$ cat src/rtl/alu_pkg.sv
// ============================================================================
// Module : alu_pkg
// Brief  : Shared ALU opcode/flag definitions and sequencer state encoding.
// Rev    : 1.0
// ============================================================================
`default_nettype none

package alu_pkg;

    localparam int DATA_W = 16;
    localparam int OP_W   = 5;
    localparam int FLAG_W = 5;

    localparam logic [OP_W-1:0] OP_ADD  = 5'd0;
    localparam logic [OP_W-1:0] OP_SUB  = 5'd1;
    localparam logic [OP_W-1:0] OP_CMP  = 5'd2;
    localparam logic [OP_W-1:0] OP_AND  = 5'd3;
    localparam logic [OP_W-1:0] OP_OR   = 5'd4;
    localparam logic [OP_W-1:0] OP_XOR  = 5'd5;
    localparam logic [OP_W-1:0] OP_NOT  = 5'd6;
    localparam logic [OP_W-1:0] OP_LSH  = 5'd7;
    localparam logic [OP_W-1:0] OP_RSH  = 5'd8;
    localparam logic [OP_W-1:0] OP_ARSH = 5'd9;

    localparam int FLAG_C = 0;
    localparam int FLAG_L = 1;
    localparam int FLAG_F = 2;
    localparam int FLAG_Z = 3;
    localparam int FLAG_N = 4;

    typedef enum logic [1:0] {
        ST_IDLE = 2'd0,
        ST_EXEC = 2'd1,
        ST_WB   = 2'd2
    } state_t;

    function automatic logic op_is_legal(input logic [OP_W-1:0] op);
        return (op <= OP_ARSH);
    endfunction

    function automatic logic op_writes_psr(input logic [OP_W-1:0] op);
        return (op == OP_ADD) || (op == OP_SUB) || (op == OP_CMP);
    endfunction

    function automatic logic op_writes_reg(input logic [OP_W-1:0] op);
        return op_is_legal(op) && (op != OP_CMP);
    endfunction

endpackage

`default_nettype wire

$ cat src/rtl/regfile_2r1w.sv
// ============================================================================
// Module : regfile_2r1w
// Brief  : NUM_REGS x DATA_W register file, two async reads, one async debug
//          read, one synchronous write, asynchronous active-low reset.
// Rev    : 1.0
// ============================================================================
`default_nettype none

module regfile_2r1w #(
    parameter int DATA_W   = alu_pkg::DATA_W,
    parameter int NUM_REGS = 16,
    parameter int AW       = $clog2(NUM_REGS)
) (
    input  logic              clk,
    input  logic              reset_n,
    input  logic              i_we,
    input  logic [AW-1:0]     i_waddr,
    input  logic [DATA_W-1:0] i_wdata,
    input  logic [AW-1:0]     i_raddr_a,
    output logic [DATA_W-1:0] o_rdata_a,
    input  logic [AW-1:0]     i_raddr_b,
    output logic [DATA_W-1:0] o_rdata_b,
    input  logic [AW-1:0]     i_dbg_addr,
    output logic [DATA_W-1:0] o_dbg_data
);

    logic [DATA_W-1:0] r_mem [NUM_REGS];

    always_ff @(posedge clk or negedge reset_n) begin
        if (!reset_n) begin
            for (int i = 0; i < NUM_REGS; i++) begin
                r_mem[i] <= '0;
            end
        end else if (i_we) begin
            r_mem[i_waddr] <= i_wdata;
        end
    end

    // Reads are not bypassed: a write lands in the array and is seen next cycle.
    assign o_rdata_a  = r_mem[i_raddr_a];
    assign o_rdata_b  = r_mem[i_raddr_b];
    assign o_dbg_data = r_mem[i_dbg_addr];

endmodule

`default_nettype wire

$ cat src/rtl/alu_operand_sequencer.sv
// ============================================================================
// Module : alu_operand_sequencer
// Brief  : Execute-stage sequencer around an external combinational ALU:
//          accept, operand fetch, ALU capture, writeback and PSR update.
// Rev    : 1.0
// ============================================================================
`default_nettype none

module alu_operand_sequencer #(
    parameter int DATA_W   = alu_pkg::DATA_W,
    parameter int NUM_REGS = 16,
    parameter int AW       = $clog2(NUM_REGS)
) (
    input  logic              clk,
    input  logic              reset_n,
    input  logic              req_valid,
    output logic              req_ready,
    input  logic [4:0]        req_op,
    input  logic [AW-1:0]     req_rdest,
    input  logic [AW-1:0]     req_rsrc,
    input  logic [7:0]        req_imm,
    input  logic              req_use_imm,
    input  logic              req_imm_signed,
    output logic [DATA_W-1:0] alu_rsrc,
    output logic [DATA_W-1:0] alu_rdest,
    output logic [4:0]        alu_opcode,
    input  logic [DATA_W-1:0] alu_out,
    input  logic [4:0]        alu_flags,
    output logic              done,
    output logic              err,
    output logic [4:0]        psr,
    input  logic [AW-1:0]     dbg_addr,
    output logic [DATA_W-1:0] dbg_data
);

    import alu_pkg::*;

    state_t            r_state;
    state_t            w_state_nxt;
    logic              w_accept;
    logic              w_done;
    logic              w_err;
    logic              w_reg_we;
    logic              w_psr_we;

    logic [4:0]        r_op;
    logic [AW-1:0]     r_rdest_idx;
    logic [DATA_W-1:0] r_opa;
    logic [DATA_W-1:0] r_opb;
    logic [DATA_W-1:0] r_result;
    logic [4:0]        r_flags;
    logic [4:0]        r_psr;

    logic [DATA_W-1:0] w_rd_a;
    logic [DATA_W-1:0] w_rd_b;
    logic [DATA_W-1:0] w_imm_ext;

    assign w_imm_ext = {{(DATA_W-8){req_imm[7] & req_imm_signed}}, req_imm};

    regfile_2r1w #(
        .DATA_W   (DATA_W),
        .NUM_REGS (NUM_REGS),
        .AW       (AW)
    ) u_regfile (
        .clk        (clk),
        .reset_n    (reset_n),
        .i_we       (w_reg_we),
        .i_waddr    (r_rdest_idx),
        .i_wdata    (r_result),
        .i_raddr_a  (req_rdest),
        .o_rdata_a  (w_rd_a),
        .i_raddr_b  (req_rsrc),
        .o_rdata_b  (w_rd_b),
        .i_dbg_addr (dbg_addr),
        .o_dbg_data (dbg_data)
    );

    always_ff @(posedge clk or negedge reset_n) begin
        if (!reset_n) begin
            r_state <= ST_IDLE;
        end else begin
            r_state <= w_state_nxt;
        end
    end

    always_comb begin
        w_state_nxt = r_state;
        w_accept    = 1'b0;
        w_done      = 1'b0;
        w_err       = 1'b0;
        w_reg_we    = 1'b0;
        w_psr_we    = 1'b0;
        case (r_state)
            ST_IDLE: begin
                if (req_valid) begin
                    w_accept    = 1'b1;
                    w_state_nxt = ST_EXEC;
                end
            end
            ST_EXEC: begin
                w_state_nxt = ST_WB;
            end
            ST_WB: begin
                w_done      = 1'b1;
                w_err       = !op_is_legal(r_op);
                w_reg_we    = op_writes_reg(r_op);
                w_psr_we    = op_writes_psr(r_op);
                w_state_nxt = ST_IDLE;
            end
            default: begin
                w_state_nxt = ST_IDLE;
            end
        endcase
    end

    // Operands are frozen at accept, so the ALU sees a stable pair through EXEC.
    always_ff @(posedge clk or negedge reset_n) begin
        if (!reset_n) begin
            r_op        <= '0;
            r_rdest_idx <= '0;
            r_opa       <= '0;
            r_opb       <= '0;
            r_result    <= '0;
            r_flags     <= '0;
            r_psr       <= '0;
        end else begin
            if (w_accept) begin
                r_op        <= req_op;
                r_rdest_idx <= req_rdest;
                r_opa       <= w_rd_a;
                r_opb       <= req_use_imm ? w_imm_ext : w_rd_b;
            end
            if (r_state == ST_EXEC) begin
                r_result <= alu_out;
                r_flags  <= alu_flags;
            end
            if (w_psr_we) begin
                r_psr <= r_flags;
            end
        end
    end

    assign req_ready  = (r_state == ST_IDLE);
    assign alu_rdest  = r_opa;
    assign alu_rsrc   = r_opb;
    assign alu_opcode = r_op;
    assign done       = w_done;
    assign err        = w_err;
    assign psr        = r_psr;

endmodule

`default_nettype wire

$ cat config.mk
export PLATFORM = ihp-sg13g2
export DESIGN_NAME = alu_operand_sequencer
export DESIGN_NICKNAME = d
export VERILOG_FILES = /design/src/rtl/alu_pkg.sv /design/src/rtl/regfile_2r1w.sv /design/src/rtl/alu_operand_sequencer.sv
export SDC_FILE = /design/constraint.sdc
export NUM_CORES = 1
export LEC_CHECK = 0
export ABC_AREA = 1
export BUFFER_PORTS_ARGS = -buffer_cell sg13g2_buf_2
export CAP_MARGIN = 25
export CORE_ASPECT_RATIO = 0.6
export CORE_UTILIZATION = 40
export CTS_BUF_LIST = sg13g2_buf_16
export CTS_CLUSTER_DIAMETER = 80
export DETAILED_ROUTE_END_ITERATION = 10
export SYNTH_ARGS = -nofsm -noshare
export SYNTH_HDL_FRONTEND = slang
export SYNTH_SLANG_ARGS = --single-unit
$ cat constraint.sdc
create_clock -name clk -period 1.15 [get_ports clk]
set_clock_uncertainty 0.05 [all_clocks]
set_input_delay 0.115 -clock clk [delete_from_list [all_inputs] [get_ports clk]]
set_output_delay 0.115 -clock clk [all_outputs]
set_load 0.01 [all_outputs]
$ cat ihp-sg13g2_excerpts/config.mk
# From ihp-sg13g2/config.mk (excerpt)
# The design's config.mk overrides what is set with ?=.
export DONT_USE_CELLS += \
sg13g2_lgcp_1 \
sg13g2_sighold \
sg13g2_slgcp_1 \
sg13g2_dfrbp_2
export IO_PLACER_V ?= Metal2
export IO_PLACER_H ?= Metal3
export CORE_MARGIN ?= 17.5
export PLACE_DENSITY ?= 0.65
export MIN_ROUTING_LAYER    ?= Metal2
export MAX_ROUTING_LAYER    ?= Metal5
$ cat ihp-sg13g2_excerpts/tech.lef
# From ihp-sg13g2/lef/sg13g2_tech.lef (excerpt)
LAYER Metal2
  TYPE ROUTING ;
  DIRECTION VERTICAL ;
  PITCH 0.48 ;
  WIDTH 0.20 ;
END Metal2
LAYER Metal3
  TYPE ROUTING ;
  DIRECTION HORIZONTAL ;
  PITCH 0.42 ;
  WIDTH 0.20 ;
END Metal3
LAYER Metal4
  TYPE ROUTING ;
  DIRECTION VERTICAL ;
  PITCH 0.48 ;
  WIDTH 0.20 ;
END Metal4
LAYER Metal5
  TYPE ROUTING ;
  DIRECTION HORIZONTAL ;
  PITCH 0.42 ;
  WIDTH 0.20 ;
END Metal5
# From ihp-sg13g2/lef/sg13g2_stdcell.lef (excerpt)
SITE CoreSite
  CLASS CORE ;
  SIZE 0.48 BY 3.78 ;
END CoreSite
$ cat ihp-sg13g2_excerpts/setRC.tcl
# From ihp-sg13g2/setRC.tcl (excerpt)
# Resistance in kohm and capacitance in pF, per um of wire. Final timing uses extracted values instead.
set_layer_rc -layer Metal2 -resistance 2.53519E-03 -capacitance 1.69121E-04
set_layer_rc -layer Metal3 -resistance 1.54329E-03 -capacitance 1.82832E-04
set_layer_rc -layer Metal4 -resistance 6.31424E-04 -capacitance 1.66454E-04
set_layer_rc -layer Metal5 -resistance 6.84051E-04 -capacitance 8.57431E-05
set_wire_rc -signal -resistance 2.07259E-03 -capacitance 1.73072E-04
set_wire_rc -clock -resistance 2.48603E-03 -capacitance 1.44812E-04
$ cat ihp-sg13g2_excerpts/cells.lib
/* Parts of the Liberty data used for synthesis and timing (excerpt, values as in the source). It
   holds, for a selection of cell families, the type with the most total area after synthesis of the
   first run. Some cells of the worst setup path after synthesis of the first run are included. Some
   of that path's arcs have their delay table, in full. Everything else is left out. */
/* ihp-sg13g2/lib/sg13g2_stdcell_typ_1p20V_25C.lib */
library (sg13g2_stdcell_typ_1p20V_25C) {
  delay_model : table_lookup;
  capacitive_load_unit (1,pf);
  leakage_power_unit : "1pW";
  time_unit : "1ns";
  voltage_unit : "1V";
  nom_temperature : 25;
  nom_voltage : 1.2;
  operating_conditions (sg13g2_stdcell_typ_1p20V_25C) {
    process : 1;
    temperature : 25;
    voltage : 1.2;
  }
  lu_table_template (TIMING_DELAY_7x7ds1) {
    variable_1 : input_net_transition;
    variable_2 : total_output_net_capacitance;
  }
  cell (sg13g2_dfrbpq_1) {
    area : 48.9888;
    cell_leakage_power : 510.516;
    pin (Q) {
      direction : "output";
      function : "IQ";
    }
    pin (CLK) {
      direction : "input";
      capacitance : 0.00276968;
    }
    pin (D) {
      direction : "input";
      capacitance : 0.00141962;
    }
    pin (RESET_B) {
      direction : "input";
      capacitance : 0.00508666;
    }
    ff (IQ,IQN) {
      clear : "RESET_B'";
      clocked_on : "CLK";
      next_state : "D";
    }
  }
  cell (sg13g2_nand2_1) {
    area : 7.2576;
    cell_leakage_power : 81.2456;
    pin (Y) {
      direction : "output";
      function : "!(A*B)";
    }
    pin (A) {
      direction : "input";
      capacitance : 0.00288593;
    }
    pin (B) {
      direction : "input";
      capacitance : 0.00297812;
    }
  }
  cell (sg13g2_nand3_1) {
    area : 9.072;
    pin (Y) {
      direction : "output";
      function : "!(A*B*C)";
      timing () {
        related_pin : "C";
        timing_sense : negative_unate;
        timing_type : combinational;
        cell_fall (TIMING_DELAY_7x7ds1) {
          index_1 ("0.0186, 0.0966, 0.174, 0.3294, 0.6408, 1.263, 2.5074");
          index_2 ("0.001, 0.0234, 0.039, 0.0648, 0.108, 0.18, 0.3");
          values ( \
            "0.0571511, 0.192513, 0.285443, 0.439264, 0.696317, 1.12471, 1.839", \
            "0.0828929, 0.223763, 0.317191, 0.471129, 0.728545, 1.15743, 1.87152", \
            "0.099889, 0.250183, 0.344842, 0.499122, 0.756678, 1.18554, 1.8998", \
            "0.123249, 0.295429, 0.395541, 0.55316, 0.811579, 1.24064, 1.95658", \
            "0.153729, 0.37037, 0.482429, 0.65214, 0.919915, 1.35218, 2.06685", \
            "0.191117, 0.4857, 0.621321, 0.817591, 1.11162, 1.56554, 2.29138", \
            "0.248953, 0.650458, 0.832689, 1.07665, 1.42319, 1.93123, 2.70611" \
          );
        }
      }
    }
    pin (A) {
      direction : "input";
      capacitance : 0.00287977;
    }
    pin (B) {
      direction : "input";
      capacitance : 0.00300949;
    }
    pin (C) {
      direction : "input";
      capacitance : 0.00297917;
    }
  }
  cell (sg13g2_o21ai_1) {
    area : 9.072;
    cell_leakage_power : 126.64;
    pin (Y) {
      direction : "output";
      function : "!((A1+A2)*B1)";
      timing () {
        related_pin : "A2";
        timing_sense : negative_unate;
        timing_type : combinational;
        cell_rise (TIMING_DELAY_7x7ds1) {
          index_1 ("0.0186, 0.0966, 0.174, 0.3294, 0.6408, 1.263, 2.5074");
          index_2 ("0.001, 0.0234, 0.039, 0.0648, 0.108, 0.18, 0.3");
          values ( \
            "0.0584838, 0.216364, 0.323736, 0.501108, 0.797254, 1.29094, 2.11355", \
            "0.0878974, 0.251992, 0.359716, 0.537206, 0.834034, 1.32767, 2.1505", \
            "0.108542, 0.286795, 0.394957, 0.572486, 0.869307, 1.3633, 2.186", \
            "0.138326, 0.351492, 0.466028, 0.646014, 0.942668, 1.43697, 2.25916", \
            "0.182284, 0.454787, 0.590403, 0.787454, 1.09313, 1.58775, 2.4096", \
            "0.246029, 0.602823, 0.773941, 1.01491, 1.36082, 1.8818, 2.7062", \
            "0.341258, 0.812032, 1.03885, 1.34698, 1.78162, 2.39048, 3.28783" \
          );
        }
      }
    }
    pin (A1) {
      direction : "input";
      capacitance : 0.00337155;
    }
    pin (A2) {
      direction : "input";
      capacitance : 0.0033406;
    }
    pin (B1) {
      direction : "input";
      capacitance : 0.00320963;
    }
  }
}
=== Word-level counts from Yosys, hierarchy flattened ===
Cells that the tools add are included.

* Bitwise operators: 5
* Mux-type cells: 21
* Order comparisons: 6
* Reduce and logical (&&, ||, !) cells: 7
* Eq/ne operators: 6

{| class="wikitable"
|+ Operators by type and width
! operator !! count
|-
| bitwise mux 256 bit || 1
|-
| binary-select mux 16 bit (select 4 bit) || 3
|-
| 2-to-1 mux 16 bit || 8
|-
| demux 16 bit (select 4 bit) || 1
|-
| >= comparator 5 bit (second input constant) || 4
|-
| NOT 4 -> 5 bit || 4
|-
| 2-to-1 mux 1 bit || 6
|-
| == test 5 x 1 -> 1 bit (second input constant) || 1
|-
| == test 5 x 2 -> 1 bit (second input constant) || 1
|-
| <= comparator 5 x 4 -> 1 bit (second input constant) || 1
|-
| logical NOT 5 bit || 1
|-
| < comparator 5 x 1 -> 1 bit (second input constant) || 1
|-
| inequality test 5 x 2 -> 1 bit (second input constant) || 1
|-
| case mux 2 bit (2 select lines) || 1
|-
| == test 2 x 1 -> 1 bit (second input constant) || 1
|-
| == test 2 bit (second input constant) || 1
|-
| logical AND 1 bit || 2
|-
| logical NOT 2 bit || 1
|-
| logical OR 1 bit || 2
|-
| 2-to-1 mux 2 bit || 1
|-
| inequality test 2 bit (second input constant) || 1
|-
| AND 1 bit || 1
|-
| logical NOT 1 bit || 1
|}

* Register bits: 325
* Input bits: 51
* Word-level logic and storage cells: 69

=== Logic depth before layout (Yosys ltp) ===
Gate-level depths: netlist of the first run.

* Depth in word-level cells: 6
* Gate-level depth with buffers: 12

=== By module ===
A second synthesis of the first run with hierarchy kept.

* Cell total of the unflattened synthesis: 3085
* Area, all modules: 40932.9 um^2

{| class="wikitable"
|+ By module, submodules not included
! module !! cells an instance !! area an instance (um^2) !! times used
|-
| regfile_2r1w || 2807 || 35701.9 || 1
|-
| alu_operand_sequencer || 278 || 5230.9 || 1
|}

=== Least setup slack after synthesis of the first run ===
No wires, ideal clock.

* Path kind: register to register
* Start point: reg r_op[2], in the netlist alu_opcode[2]
* End point: reg u_regfile.r_mem[80] (netlist name)
* Stages on the path, launching flop included: 10
* Setup slack: -0.035 ns
* Path buffers: 3
* Arrival: 1.008 ns
* Cells stage by stage: dfrbpq_1 -> nand2b_2 -> a21oi_2 -> nand3_1 -> nor2_2 -> buf_8 -> nand3_1 -> buf_4 -> buf_16 -> o21ai_1

* Word-level cells in the longest chain between the ends: 3

{| class="wikitable"
|+ RTL lines
! element !! line !! source
|-
| start: declaration || alu_operand_sequencer.sv:46 || <nowiki>logic [4:0] r_op;</nowiki>
|-
| start signal: assignment || alu_operand_sequencer.sv:128 || <nowiki>r_op <= req_op;</nowiki>
|-
| <= comparator 5 x 4 -> 1 bit / inequality test 5 x 2 -> 1 bit (equally long branches) || alu_pkg.sv:38, alu_pkg.sv:46 ||
|-
| logical AND 1 bit (*) || alu_pkg.sv:46 || <nowiki>return op_is_legal(op) && (op != OP_CMP);</nowiki>
|-
| 2-to-1 mux 1 bit (*) || alu_operand_sequencer.sv:93 || <nowiki>case (r_state)</nowiki>
|-
| end signal: indexed assignment || regfile_2r1w.sv:35 || <nowiki>r_mem[i_waddr] <= i_wdata;</nowiki>
|-
| end: declaration || regfile_2r1w.sv:27 || <nowiki>logic [DATA_W-1:0] r_mem [NUM_REGS];</nowiki>
|}

Mark *: on every way between the ends. The rest lies on a longest branch, timed or not.
A chain may end at the register's enable or synchronous reset.

=== Worst setup path in the final report of the first run ===
* Start point: reg r_op[2], in the netlist alu_opcode[2]
* End point: reg u_regfile.r_mem[20] (netlist name)

Same word-level chain as after synthesis.

=== Cells and area after synthesis of the first run, for the excerpt's cell types ===
{| class="wikitable"
|+ Instances and area
! cell type !! count !! area of all instances (um^2)
|-
| dfrbpq_1 || 325 || 15921.4
|-
| nand2_1 || 643 || 4666.6
|-
| o21ai_1 || 478 || 4336.4
|-
| nand3_1 || 377 || 3420.1
|-
| other types (24) || 1000 || 10583.1
|-
| total || 2823 || 38927.7
|}

=== Cell delays on the worst setup path before layout of the first run ===
No wires, ideal clock.

* Path kind: register to register
* Launch clock arrival: 0.0000 ns

{| class="wikitable"
|+ Arc by arc
! cell type !! arc !! edge in and out !! input transition (ns) !! load capacitance (pF) !! arc delay (ns) !! output arrival (ns)
|-
| dfrbpq_1 || CLK->Q || rise->fall || 0.0000 || 0.0180 || 0.1870 || 0.1870
|-
| nand2b_2 || A_N->Y || fall->fall || 0.0634 || 0.0059 || 0.1172 || 0.3042
|-
| a21oi_2 || A1->Y || fall->rise || 0.0345 || 0.0061 || 0.0630 || 0.3672
|-
| nand3_1 || C->Y || rise->fall || 0.0597 || 0.0110 || 0.1323 || 0.4995
|-
| nor2_2 || B->Y || fall->rise || 0.1184 || 0.0087 || 0.0844 || 0.5839
|-
| buf_8 || A->X || rise->rise || 0.0702 || 0.0233 || 0.0897 || 0.6736
|-
| nand3_1 || A->Y || rise->fall || 0.0275 || 0.0036 || 0.0625 || 0.7361
|-
| buf_4 || A->X || fall->fall || 0.0573 || 0.0560 || 0.1194 || 0.8555
|-
| buf_16 || A->X || fall->fall || 0.0571 || 0.0409 || 0.0886 || 0.9441
|-
| o21ai_1 || A2->Y || fall->rise || 0.0249 || 0.0014 || 0.0637 || 1.0078
|}

* Arrival: 1.0078 ns
* Data required time: 0.9730 ns
* Setup slack: -0.0348 ns

==> flow_results.xml, run 1 <==
<?xml version="1.0" encoding="UTF-8"?>
<metrics>
  <group name="run_status">
    <metric name="result_of_the_run" unit="">complete, but fails checks</metric>
    <metric name="failed_checks" unit="">negative setup slack</metric>
  </group>
  <group name="critical_path">
    <metric name="regToRegEndpoint" unit="">u_regfile.r_mem[20]$_DFFE_PN0P_</metric>
    <metric name="cp_data_required_time" unit="ns">1.24</metric>
    <metric name="endpoint_kind" unit="">register</metric>
    <metric name="criticalPathCategory" unit="">reg2reg</metric>
    <metric name="worst_setup_path_start_kind" unit="">register</metric>
    <metric name="cp_max_fo" unit="">8</metric>
    <metric name="worst-r2r-setup-slack" unit="ns">-0.33</metric>
    <metric name="crit-reg2reg-launch" unit="">alu_opcode[2]$_DFFE_PN0P_</metric>
    <metric name="cp.arrival" unit="ns">1.57</metric>
    <metric name="worst_r2r_path_depth" unit="">10</metric>
  </group>
  <group name="layout">
    <metric name="n_fill_cell" unit="">5277</metric>
    <metric name="post_route_cells_drive_above_1_share" unit="">0.283</metric>
    <metric name="area_growth_syn_to_layout" unit="%">30.3</metric>
    <metric name="final_nets" unit="">3548</metric>
    <metric name="regArea" unit="µm²">16100</metric>
    <metric name="multiInputGateArea" unit="µm²">18200</metric>
    <metric name="antenna-diode-count" unit="">0</metric>
    <metric name="final_area" unit="µm²">50700</metric>
    <metric name="final_core_util" unit="">0.530</metric>
  </group>
  <group name="cts">
    <metric name="worst_skew_pair.late_latency" unit="ns">0.29</metric>
    <metric name="cts_buffers" unit="">51</metric>
    <metric name="ctsRootBufferMaster" unit="">buf_16</metric>
    <metric name="register_clock_pin_slew_on_the_reported_worst_setup_and_hold_paths" unit="ns">0.03</metric>
    <metric name="htree_num_levels" unit="">3</metric>
    <metric name="clock-sinks" unit="">325</metric>
    <metric name="cts_max_path_buffers" unit="">3</metric>
    <metric name="clock_tree_from_tritoncts" unit="">done</metric>
  </group>
  <group name="drt">
    <metric name="ant_nets" unit="">0</metric>
    <metric name="drc" unit="">0</metric>
    <metric name="detailroute.via_count" unit="">23500</metric>
    <metric name="avgRoutedWirePerCell" unit="µm">36.3</metric>
    <metric name="drt_first_pass_iters" unit="">5</metric>
    <metric name="metal2_wire_length" unit="µm">49700</metric>
    <metric name="wirelength" unit="µm">127000</metric>
    <metric name="viasPerCell" unit="">6.70</metric>
    <metric name="first_iter_violations" unit="">2039</metric>
    <metric name="metal4_wirelength" unit="µm">9520</metric>
    <metric name="dr_wl_metal3" unit="µm">66200</metric>
  </group>
  <group name="worst_hold_path">
    <metric name="hold_critical_path_endpoint" unit="">alu_rsrc[7]$_DFFE_PN0P_</metric>
    <metric name="worstHoldPathType" unit="">in2reg</metric>
    <metric name="worst_hold_path.num_cells" unit="">3</metric>
    <metric name="hold_path_startpoint" unit="">req_use_imm</metric>
  </group>
  <group name="synthesis">
    <metric name="seq_total_area_yosys" unit="">0.409</metric>
    <metric name="synth-seq-cells" unit="">325</metric>
    <metric name="syn-cell-area" unit="µm²">38900</metric>
    <metric name="ys.warnings.count" unit="">1</metric>
    <metric name="synth.distinct_cells" unit="">28</metric>
    <metric name="synth_nets" unit="">2874</metric>
    <metric name="netlist_instances" unit="">2823</metric>
    <metric name="syn_area_cell" unit="µm²">13.8</metric>
  </group>
  <group name="floorplan">
    <metric name="floorplan.core_area" unit="µm²">95800</metric>
    <metric name="initial_utilization" unit="">0.406</metric>
    <metric name="tapcell.inserted" unit="">0</metric>
    <metric name="die-area" unit="µm²">121000</metric>
    <metric name="ios" unit="">112</metric>
    <metric name="die_height" unit="µm">277</metric>
    <metric name="die-width" unit="µm">438</metric>
    <metric name="placementRows" unit="">63</metric>
  </group>
  <group name="sta">
    <metric name="post-route-period-util" unit="">1.28</metric>
    <metric name="slew_headroom" unit="">0.843</metric>
    <metric name="max_slew.worst_pin.slew" unit="ns">0.395</metric>
    <metric name="post-route-min-period" unit="ns">1.48</metric>
    <metric name="fanout_violations" unit="">0</metric>
    <metric name="final-setup-viol-count" unit="">273</metric>
    <metric name="fmaxAchievable" unit="GHz">0.677</metric>
    <metric name="final-hold-violation-count" unit="">0</metric>
    <metric name="maxSlewViolCount" unit="">0</metric>
    <metric name="setup_repair_after_global_routing_missed_its_margin" unit="">yes</metric>
    <metric name="accumulated_negative_setup_slack" unit="ns">-57.14</metric>
    <metric name="timing.final.ws_setup" unit="ns">-0.327</metric>
  </group>
  <group name="placement">
    <metric name="gp_routability_congestion" unit="">0.595</metric>
    <metric name="portBuffers" unit="">111</metric>
    <metric name="place_area" unit="µm²">43900</metric>
    <metric name="place_worst_setup_slack" unit="ns">-0.601</metric>
    <metric name="dp.final_hpwl" unit="µm">96300</metric>
  </group>
  <group name="grt">
    <metric name="grt_usage" unit="">0.132</metric>
    <metric name="number_of_global_route_vias_before_repair" unit="">23100</metric>
    <metric name="grt_pass1_wl" unit="µm">181000</metric>
    <metric name="grt_start_max_net_pins" unit="">9</metric>
    <metric name="grt_antenna_before_repair" unit="">0</metric>
    <metric name="globalRouteOverflowTotal" unit="">0</metric>
  </group>
  <group name="power_and_ir_drop">
    <metric name="ir_worst_vdd" unit="mV">19.7</metric>
    <metric name="total_leakage_power" unit="µW">3.25</metric>
    <metric name="power-per-cell-area" unit="nW/µm²">869</metric>
  </group>
  <group name="run">
    <metric name="max_cap_viol_count" unit="">0</metric>
  </group>
</metrics>
==> worst max-delay path by stage <==
stage,from,cells after the start,end,slack [ns]
4_1_cts,alu_opcode[2]$_DFFE_PN0P_,10,u_regfile.r_mem[26]$_DFFE_PN0P_,-0.26
2_1_floorplan,alu_opcode[2]$_DFFE_PN0P_,10,u_regfile.r_mem[174]$_DFFE_PN0P_,-0.02
5_1_grt,alu_opcode[2]$_DFFE_PN0P_,9,u_regfile.r_mem[40]$_DFFE_PN0P_,-0.41
6_report,alu_opcode[2]$_DFFE_PN0P_,10,u_regfile.r_mem[20]$_DFFE_PN0P_,-0.33
3_5_place_dp,req_rsrc[2],14,alu_rsrc[6]$_DFFE_PN0P_,-0.60
3_3_place_gp,alu_opcode[2]$_DFFE_PN0P_,8,u_regfile.r_mem[163]$_DFFE_PN0P_,-0.42
==> routing by layer <==
layer | GRT usage | part of all wire
Metal4 | 0.0120 | 0.075
Metal3 | 0.257 | 0.52
Metal2 | 0.251 | 0.39
Metal5 | 0.00409 | 0.014
==> area by class of cell <==
class	count	share of cell area
multi-input combinational	2058	0.358
sequential	325	0.318
timing repair buffer	877	0.249
clock buffer	58	0.0519
clock inverter	4	0.000501
inverter	184	0.0232
==> flip-flops by register name, indices dropped and copies added, names as in the netlist <==
signal / flops
alu_opcode: 5
alu_rdest: 16
alu_rsrc: 16
psr: 5
r_flags: 5
r_rdest_idx: 4
r_result: 16
r_state: 2
u_regfile.r_mem: 256
==> cell families (layout without fill, tap and decap cells) <==
logic type | Yosys count | in the layout | synth area share
AOI/OAI and AO/OA | 734 | 734 | 0.172
muxes | 3 | 3 | 0.00144
buffers and inverters | 440 | 1123 | 0.135
DFF | 325 | 325 | 0.409
and+or+nand+nor | 1321 | 1321 | 0.283
==> cell usage in the layout, fill, tap and decap left out <==
master | synthesis | routed
buf_16 | 42 | 112
buf_8 | 17 | 189
nand2b_1 | 50 | 49
inv_4 | 2 | 12
dfrbpq_2 | 0 | 116
mux2_2 | 1 | 1
a22oi_1 | 7 | 7
a21oi_2 | 1 | 22
buf_1 | 60 | 323
o21ai_1 | 478 | 478
inv_1 | 168 | 120
dlygate4sd3_1 | 0 | 30
a21oi_1 | 246 | 225
inv_8 | 0 | 1
buf_4 | 45 | 59
nand3b_1 | 31 | 31
nand3_1 | 377 | 377
inv_2 | 14 | 55
dfrbpq_1 | 325 | 209
nor2b_2 | 3 | 3
a21o_1 | 2 | 2
nand2b_2 | 1 | 2
buf_2 | 92 | 222
nor2b_1 | 3 | 3
nand2_1 | 643 | 563
and2_1 | 10 | 10
nand2_2 | 112 | 192
mux2_1 | 2 | 2
nor2_1 | 86 | 82
nor3_1 | 2 | 2
nor2_2 | 3 | 7
==> stage by stage <==
| stage | hold slack [ns] | std cells | total power [µW] |
|---|---|---|---|
| floorplan | 0.162 | 2823 | 26700 |
| global placement | 0.229 | 3304 | 30800 |
| detailed placement | 0.231 | 3308 | 31200 |
| CTS | 0.00392 | 3470 | 43000 |
| global route | 0.0240 | 3506 | 45500 |
| finish | 0.0613 | 3506 | 44100 |
==> worst max-delay path: stages (launching register included) <==
cell and delay [ns]:
dfrbpq_2 0.18, nand2b_2 0.10, a21oi_2 0.06, nand3_1 0.08
buf_4 0.10, nor2b_2 0.14, buf_1 0.12, nand3_1 0.14
buf_8 0.16, buf_8 0.09, o21ai_1 0.10
==> power by group <==
part	switching, µW	internal (µW)	total, µW
sequential	2440	20100	22600
combinational	5930	4400	10300
clock	3850	7340	11200
total	12200	31900	44100
==> cell usage after synthesis <==
| library cell | n | area [µm²] |
|---|---|---|
| a21oi_1 | 246 | 2230 |
| mux2_2 | 1 | 20.0 |
| nand2_1 | 643 | 4670 |
| nor2b_2 | 3 | 38.1 |
| inv_1 | 168 | 914 |
| a21o_1 | 2 | 25.4 |
| dfrbpq_1 | 325 | 15900 |
| nand3_1 | 377 | 3420 |
| nand2b_2 | 1 | 14.5 |
| nor3_1 | 2 | 18.1 |
| inv_4 | 2 | 21.8 |
| inv_2 | 14 | 102 |
| buf_16 | 42 | 1910 |
| nor2b_1 | 3 | 27.2 |
| nor2_1 | 86 | 624 |
| buf_1 | 60 | 435 |
| mux2_1 | 2 | 36.3 |
| buf_4 | 45 | 653 |
| and2_1 | 10 | 90.7 |
| buf_8 | 17 | 401 |
| buf_2 | 92 | 835 |
| o21ai_1 | 478 | 4340 |
| nand3b_1 | 31 | 394 |
| a22oi_1 | 7 | 75.9 |
| a21oi_2 | 1 | 14.5 |
| nor2_2 | 3 | 32.7 |
| nand2b_1 | 50 | 454 |
| nand2_2 | 112 | 1220 |
==> repair_timing <==
| action | in CTS | in global routing |
|---|---|---|
| hold buffers | 30 | 0 |
| endpoints found under the hold margin | 30 | 0 |
| gates resized for setup | 335 | 188 |
| endpoints found under the setup margin | 303 | 293 |
| pin swaps | 76 | 83 |
| setup buffers | 81 | 50 |
Note: power is estimated with default switching activity, not from simulation.
==> run 2: changes to the inputs <==
--- a/config.mk
+++ b/config.mk
@@ -9,6 +9,7 @@
 export BUFFER_PORTS_ARGS = -buffer_cell sg13g2_buf_2
 export CAP_MARGIN = 25
 export CORE_ASPECT_RATIO = 0.6
+export CORE_MARGIN = 22
 export CORE_UTILIZATION = 40
 export CTS_BUF_LIST = sg13g2_buf_16
 export CTS_CLUSTER_DIAMETER = 80
==> constraint.sdc (replaced) <==
create_clock -name clk -period 1.6 [get_ports clk]
set_clock_uncertainty 0.05 [all_clocks]
set_input_delay 0.16 -clock clk [delete_from_list [all_inputs] [get_ports clk]]
set_output_delay 0.16 -clock clk [all_outputs]
set_load 0.01 [all_outputs]
==> run 2 against run 1 <==
Against the previous run: the flow now finishes without violations; routed wire length shrank 10%; first-iteration DRC count shrank 6.6%; fmax shrank 2.2%; register-to-register slack better by 0.42 ns; non-clock buffer count decreased by 213; final area fell by 13%; via count fell by 5.6%; global-route usage is 1.8 points lower; final cell count fell by 6.1%; critical endpoint is now u_regfile.r_mem[44]$_DFFE_PN0P_.
==> flow_results.xml, run 2 (same netlist as run 1, synthesis figures left out) <==
<?xml version="1.0" encoding="UTF-8"?>
<metrics>
  <group name="cts">
    <metric name="ctsRootBufferMaster" unit="">buf_16</metric>
    <metric name="clock-sinks" unit="">325</metric>
    <metric name="cts_max_path_buffers" unit="">3</metric>
    <metric name="worst_skew_pair.late_latency" unit="ns">0.28</metric>
    <metric name="htree_num_levels" unit="">3</metric>
    <metric name="cts_buffers" unit="">50</metric>
    <metric name="clock_tree_from_tritoncts" unit="">done</metric>
    <metric name="register_clock_pin_slew_on_the_reported_worst_setup_and_hold_paths" unit="ns">0.03</metric>
  </group>
  <group name="worst_hold_path">
    <metric name="hold_path_startpoint" unit="">req_imm[7]</metric>
    <metric name="worstHoldPathType" unit="">in2reg</metric>
  </group>
  <group name="sta">
    <metric name="post-route-period-util" unit="">0.944</metric>
    <metric name="max_slew.worst_pin.slew" unit="ns">0.423</metric>
    <metric name="accumulated_negative_setup_slack" unit="ns">0</metric>
    <metric name="fmaxAchievable" unit="GHz">0.662</metric>
    <metric name="fanout_violations" unit="">0</metric>
    <metric name="final-setup-viol-count" unit="">0</metric>
    <metric name="final-hold-violation-count" unit="">0</metric>
    <metric name="maxSlewViolCount" unit="">0</metric>
    <metric name="post-route-min-period" unit="ns">1.51</metric>
    <metric name="slew_headroom" unit="">0.831</metric>
  </group>
  <group name="power_and_ir_drop">
    <metric name="total_leakage_power" unit="µW">3.48</metric>
    <metric name="power.total" unit="µW">29900</metric>
    <metric name="ir_worst_vdd" unit="mV">25.9</metric>
    <metric name="power-per-cell-area" unit="nW/µm²">674</metric>
  </group>
  <group name="drt">
    <metric name="drc" unit="">0</metric>
    <metric name="ant_nets" unit="">0</metric>
    <metric name="metal4_wirelength" unit="µm">6550</metric>
    <metric name="viasPerCell" unit="">6.73</metric>
    <metric name="top_signal_layer_used" unit="">Metal5</metric>
    <metric name="avgRoutedWirePerCell" unit="µm">34.8</metric>
    <metric name="wirelength" unit="µm">114000</metric>
    <metric name="dr_wl_metal3" unit="µm">61600</metric>
    <metric name="detailroute.via_count" unit="">22200</metric>
    <metric name="first_iter_violations" unit="">1904</metric>
    <metric name="metal2_wire_length" unit="µm">46000</metric>
    <metric name="drt_first_pass_iters" unit="">7</metric>
  </group>
  <group name="critical_path">
    <metric name="worst_path_largest_cell_delay" unit="ns">0.19</metric>
    <metric name="endpoint" unit="">u_regfile.r_mem[44]$_DFFE_PN0P_</metric>
    <metric name="criticalPathCategory" unit="">reg2reg</metric>
    <metric name="endpoint_kind" unit="">register</metric>
    <metric name="worst-r2r-setup-slack" unit="ns">0.09</metric>
    <metric name="cp_data_required_time" unit="ns">1.70</metric>
    <metric name="cp_max_fo" unit="">7</metric>
    <metric name="worst_setup_path_start_kind" unit="">register</metric>
    <metric name="crit-reg2reg-launch" unit="">alu_opcode[2]$_DFFE_PN0P_</metric>
    <metric name="cp.arrival" unit="ns">1.61</metric>
    <metric name="worstSetupStartpoint" unit="">alu_opcode[2]$_DFFE_PN0P_</metric>
    <metric name="worst_path_most_repeated_cell" unit="">nand3_1</metric>
    <metric name="regToRegEndpoint" unit="">u_regfile.r_mem[44]$_DFFE_PN0P_</metric>
    <metric name="worst_r2r_path_depth" unit="">9</metric>
    <metric name="path_cells" unit="">nand2b_2 -&gt; a21oi_2 -&gt; nand3_1 -&gt; buf_2 -&gt; nor2b_2 -&gt; nand3_1 -&gt; buf_4 -&gt; buf_1 -&gt; o21ai_1</metric>
    <metric name="slowest_stage" unit="">dfrbpq_2</metric>
  </group>
  <group name="grt">
    <metric name="grt_antenna_before_repair" unit="">0</metric>
    <metric name="grt_usage" unit="">0.114</metric>
    <metric name="number_of_global_route_vias_before_repair" unit="">21500</metric>
    <metric name="globalRouteOverflowTotal" unit="">0</metric>
    <metric name="grt_start_max_net_pins" unit="">9</metric>
    <metric name="grt_pass1_wl" unit="µm">167000</metric>
  </group>
  <group name="placement">
    <metric name="dp.final_hpwl" unit="µm">91000</metric>
    <metric name="portBuffers" unit="">111</metric>
    <metric name="gp_routability_congestion" unit="">0.561</metric>
  </group>
  <group name="layout">
    <metric name="final_nets" unit="">3334</metric>
    <metric name="n_fill_cell" unit="">5755</metric>
    <metric name="multiInputGateArea" unit="µm²">17800</metric>
    <metric name="largest_register_ff_count" unit="">256</metric>
    <metric name="post_route_cells_drive_above_1_share" unit="">0.161</metric>
    <metric name="layout.cells.most_common" unit="">nand2_1</metric>
    <metric name="area_growth_syn_to_layout" unit="%">14.0</metric>
    <metric name="regArea" unit="µm²">15900</metric>
    <metric name="mostFrequentLayoutCells" unit="">nand2_1, o21ai_1, nand3_1</metric>
    <metric name="regMostFlops" unit="">u_regfile.r_mem</metric>
    <metric name="antenna-diode-count" unit="">0</metric>
  </group>
  <group name="floorplan">
    <metric name="die_height" unit="µm">286</metric>
    <metric name="initial_utilization" unit="">0.406</metric>
    <metric name="ios" unit="">112</metric>
    <metric name="placementRows" unit="">63</metric>
    <metric name="die-area" unit="µm²">128000</metric>
    <metric name="floorplan.core_area" unit="µm²">95800</metric>
    <metric name="tapcell.inserted" unit="">0</metric>
    <metric name="die-width" unit="µm">447</metric>
  </group>
  <group name="run">
    <metric name="max_cap_viol_count" unit="">0</metric>
  </group>
  <group name="run_status">
    <metric name="result_of_the_run" unit="">completed</metric>
  </group>
</metrics>
## run 2: layout make-up
class	instances	area share
clock inverter	3	0.000368
inverter	184	0.0235
clock buffer	57	0.0583
timing repair buffer	664	0.159
multi-input combinational	2058	0.400
sequential	325	0.359
## run 2: report_power, final
part	switching, µW	internal, µW	total (µW)
logic	3620	2390	6010
clock network	2660	5180	7850
registers	1720	14300	16000
## run 2: routing by layer
layer   track usage  vias to the layer above
Metal4      0.00456                       64
Metal1            -                    10500
Metal2        0.228                    10400
Metal5            0                        -
Metal3        0.223                     1162
## run 2: what timing repair did
item,in CTS,in global routing
endpoints found under the hold margin,26,0
gates resized for setup,0,19
setup buffers,1,12
hold buffers,26,0
endpoints found under the setup margin,1,119
pin swaps,1,6
## run 2: how the worst min path moves through the flow
stage | to | slack [ns] | cells after the start
4_1_cts | alu_rsrc[7]$_DFFE_PN0P_ | 0.01 | 3
2_1_floorplan | alu_opcode[0]$_DFFE_PN0P_ | 0.21 | 0
6_report | alu_rsrc[7]$_DFFE_PN0P_ | 0.07 | 3
3_5_place_dp | u_regfile.r_mem[243]$_DFFE_PN0P_ | 0.23 | 2
3_3_place_gp | psr[2]$_DFFE_PN0P_ | 0.23 | 2
5_1_grt | alu_rsrc[7]$_DFFE_PN0P_ | 0.02 | 3
## run 2: worst max-delay path: cells and delay by family, from the launching register on
kind                   cells  cell delay (ns)
AND/OR/NAND/NOR            4             0.51
AO/OA/AOI/OAI              2             0.19
buffers and inverters      3             0.44
flip-flops                 1             0.19
## run 2: stage by stage
stage | setup slack, ns | util | cell area [µm²] | hold WS [ns] | cells
3_3_place_gp | 0.0781 | 0.429 | 41100 | 0.228 | 3192
5_1_grt | -0.0110 | 0.463 | 44400 | 0.0152 | 3291
2_1_floorplan | 0.415 | - | 38900 | 0.207 | 2823
6_report | 0.0898 | 0.463 | 44400 | 0.0680 | 3291
3_5_place_dp | 0.00535 | 0.429 | 41100 | 0.230 | 3193
4_1_cts | 0.00190 | 0.461 | 44200 | 0.0114 | 3280
==> run 3: changes to the inputs <==
==> constraint.sdc (replaced) <==
create_clock -name clk -period 1.3 [get_ports clk]
set_clock_uncertainty 0.05 [all_clocks]
set_input_delay 0.13 -clock clk [delete_from_list [all_inputs] [get_ports clk]]
set_output_delay 0.13 -clock clk [all_outputs]
set_load 0.01 [all_outputs]
==> run 3 against run 2 <==
Against the previous run: the flow now finishes with violations (negative setup slack); final cell count rose by 4.6%; count of clock-buffer cells in the layout is the same; worst hold slack got worse by 0.020 ns.
==> flow_results.xml, run 3 (same netlist as run 1, synthesis figures left out) <==
<?xml version="1.0" encoding="UTF-8"?>
<metrics>
  <group name="cts">
    <metric name="ctsRootBufferMaster" unit="">buf_16</metric>
    <metric name="register_clock_pin_slew_on_the_reported_worst_setup_and_hold_paths" unit="ns">0.03</metric>
    <metric name="clock_tree_from_tritoncts" unit="">done</metric>
    <metric name="worst_skew_pair.late_latency" unit="ns">0.29</metric>
    <metric name="cts_max_path_buffers" unit="">3</metric>
    <metric name="cts_buffers" unit="">50</metric>
    <metric name="clock-sinks" unit="">325</metric>
    <metric name="htree_num_levels" unit="">3</metric>
  </group>
  <group name="sta">
    <metric name="post-route-min-period" unit="ns">1.53</metric>
    <metric name="final-setup-viol-count" unit="">259</metric>
    <metric name="fanout_violations" unit="">0</metric>
    <metric name="fmaxAchievable" unit="GHz">0.655</metric>
    <metric name="hold-worst-slack" unit="ns">0.0483</metric>
    <metric name="maxSlewViolCount" unit="">0</metric>
    <metric name="slew_headroom" unit="">0.840</metric>
    <metric name="setup_repair_after_global_routing_missed_its_margin" unit="">yes</metric>
    <metric name="timing.final.ws_setup" unit="ns">-0.226</metric>
    <metric name="post-route-period-util" unit="">1.17</metric>
    <metric name="final-hold-violation-count" unit="">0</metric>
    <metric name="max_slew.worst_pin.slew" unit="ns">0.401</metric>
  </group>
  <group name="floorplan">
    <metric name="tapcell.inserted" unit="">0</metric>
    <metric name="floorplan.core_area" unit="µm²">95800</metric>
    <metric name="ios" unit="">112</metric>
    <metric name="placementRows" unit="">63</metric>
    <metric name="initial_utilization" unit="">0.406</metric>
    <metric name="die_height" unit="µm">286</metric>
    <metric name="die-width" unit="µm">447</metric>
    <metric name="die-area" unit="µm²">128000</metric>
  </group>
  <group name="drt">
    <metric name="drt_first_pass_iters" unit="">5</metric>
    <metric name="wirelength" unit="µm">125000</metric>
    <metric name="metal2_wire_length" unit="µm">49000</metric>
    <metric name="dr_wl_metal3" unit="µm">65700</metric>
    <metric name="avgRoutedWirePerCell" unit="µm">36.2</metric>
    <metric name="ant_nets" unit="">0</metric>
    <metric name="viasPerCell" unit="">6.70</metric>
    <metric name="metal4_wirelength" unit="µm">8550</metric>
    <metric name="first_iter_violations" unit="">1733</metric>
    <metric name="detailroute.via_count" unit="">23100</metric>
    <metric name="top_signal_layer_used" unit="">Metal5</metric>
    <metric name="drc" unit="">0</metric>
  </group>
  <group name="layout">
    <metric name="area_growth_syn_to_layout" unit="%">27.0</metric>
    <metric name="post_route_cells_drive_above_1_share" unit="">0.247</metric>
    <metric name="final_cells" unit="">3442</metric>
    <metric name="mostFrequentLayoutCells" unit="">nand2_1, o21ai_1, nand3_1</metric>
    <metric name="final_core_util" unit="">0.516</metric>
    <metric name="antenna-diode-count" unit="">0</metric>
    <metric name="layout.cells.most_common" unit="">nand2_1</metric>
    <metric name="largest_register_ff_count" unit="">256</metric>
    <metric name="regMostFlops" unit="">u_regfile.r_mem</metric>
    <metric name="final_nets" unit="">3486</metric>
  </group>
  <group name="run_status">
    <metric name="failed_checks" unit="">negative setup slack</metric>
    <metric name="result_of_the_run" unit="">complete, but fails checks</metric>
  </group>
  <group name="grt">
    <metric name="number_of_global_route_vias_before_repair" unit="">22100</metric>
    <metric name="globalRouteOverflowTotal" unit="">0</metric>
    <metric name="grt_pass1_wl" unit="µm">176000</metric>
    <metric name="grt_start_max_net_pins" unit="">9</metric>
    <metric name="grt_usage" unit="">0.121</metric>
    <metric name="grt_antenna_before_repair" unit="">0</metric>
  </group>
  <group name="critical_path">
    <metric name="path_delay_family" unit="">simple AND/OR/NAND/NOR gates</metric>
    <metric name="slowest_stage" unit="">dfrbpq_2</metric>
    <metric name="cp_data_required_time" unit="ns">1.39</metric>
    <metric name="worst_r2r_path_depth" unit="">10</metric>
    <metric name="cp_max_fo" unit="">6</metric>
    <metric name="timing.critical_path.depth" unit="">10</metric>
    <metric name="cp.arrival" unit="ns">1.62</metric>
    <metric name="path_cells" unit="">nand2b_2 -&gt; a21oi_2 -&gt; nand3_1 -&gt; nor2b_2 -&gt; buf_2 -&gt; nand3_1 -&gt; buf_1 -&gt; buf_1 -&gt; buf_4 -&gt; o21ai_1</metric>
    <metric name="cp.buffers_inverters" unit="">4</metric>
    <metric name="endpoint_kind" unit="">register</metric>
    <metric name="regToRegEndpoint" unit="">u_regfile.r_mem[43]$_DFFE_PN0P_</metric>
    <metric name="worstSetupStartpoint" unit="">alu_opcode[2]$_DFFE_PN0P_</metric>
    <metric name="worst_path_largest_cell_delay" unit="ns">0.19</metric>
    <metric name="criticalPathCategory" unit="">reg2reg</metric>
    <metric name="worst-r2r-setup-slack" unit="ns">-0.23</metric>
    <metric name="crit-reg2reg-launch" unit="">alu_opcode[2]$_DFFE_PN0P_</metric>
    <metric name="worst_setup_path_start_kind" unit="">register</metric>
  </group>
  <group name="run">
    <metric name="max_cap_viol_count" unit="">0</metric>
  </group>
  <group name="power_and_ir_drop">
    <metric name="ir_worst_vdd" unit="mV">34.6</metric>
    <metric name="power.total" unit="µW">38200</metric>
    <metric name="power-per-cell-area" unit="nW/µm²">772</metric>
    <metric name="total_leakage_power" unit="µW">3.30</metric>
  </group>
  <group name="worst_hold_path">
    <metric name="worstHoldPathType" unit="">in2reg</metric>
    <metric name="worst_hold_path.num_cells" unit="">5</metric>
    <metric name="hold_critical_path_endpoint" unit="">alu_rsrc[5]$_DFFE_PN0P_</metric>
    <metric name="hold_path_startpoint" unit="">req_imm[5]</metric>
  </group>
  <group name="placement">
    <metric name="gp_routability_congestion" unit="">0.566</metric>
    <metric name="place_worst_setup_slack" unit="ns">-0.345</metric>
    <metric name="portBuffers" unit="">111</metric>
    <metric name="dp.final_hpwl" unit="µm">94100</metric>
    <metric name="place.detailed.instances" unit="">3241</metric>
  </group>
</metrics>
==> run 3: area by class of cell <==
cell class | instances | area (µm²)
multi-input cells | 2058 | 18000
clock buffers | 57 | 2590
fillers | 5353 | 46300
clock inverters | 2 | 12.7
inverters | 184 | 1120
flip-flops and latches | 325 | 16100
repair buffers | 816 | 11700
==> run 3: routing by layer <==
metal / vias to the layer above / global-route usage
Metal1: 10800 / -
Metal2: 10700 / 0.238
Metal3: 1452 / 0.236
Metal4: 79 / 0.00695
Metal5: - / 0.00284
==> run 3: worst max path at each step <==
stage                                                  end  slack [ns]
after global routing       u_regfile.r_mem[43]$_DFFE_PN0P_       -0.32
after CTS                 u_regfile.r_mem[101]$_DFFE_PN0P_       -0.15
after global placement    u_regfile.r_mem[230]$_DFFE_PN0P_       -0.19
final                      u_regfile.r_mem[43]$_DFFE_PN0P_       -0.23
after detailed placement         alu_rdest[15]$_DFFE_PN0P_       -0.34
after floorplan            u_regfile.r_mem[80]$_DFFE_PN0P_        0.12
==> run 3: repair_timing <==
| item | in CTS | in global routing |
|---|---|---|
| pin swaps | 32 | 61 |
| setup endpoints to repair | 279 | 290 |
| resized for setup | 244 | 143 |
| hold buffers | 28 | 0 |
| endpoints found under the hold margin | 28 | 0 |
| setup buffers | 57 | 67 |
==> run 3: worst reg2reg max path, stage by stage (launching register included) <==
cell,delay [ns]
dfrbpq_2,0.19
nand2b_2,0.11
a21oi_2,0.07
nand3_1,0.15
nor2b_2,0.11
buf_2,0.13
nand3_1,0.16
buf_1,0.11
buf_1,0.07
buf_4,0.09
o21ai_1,0.14
==> run 3: report_power, final <==
group	switching [µW]	internal, µW
sequential	2220	17800
clock	3340	6380
combinational	4960	3470
==> run 3: stage by stage <==
stage          setup TNS, ns  cell area [µm²]
3_5_place_dp          -30.31            43000
6_report              -23.96            49500
2_1_floorplan              0            38900
3_3_place_gp          -25.30            43000
5_1_grt               -51.84            49500
4_1_cts               -25.04            48400
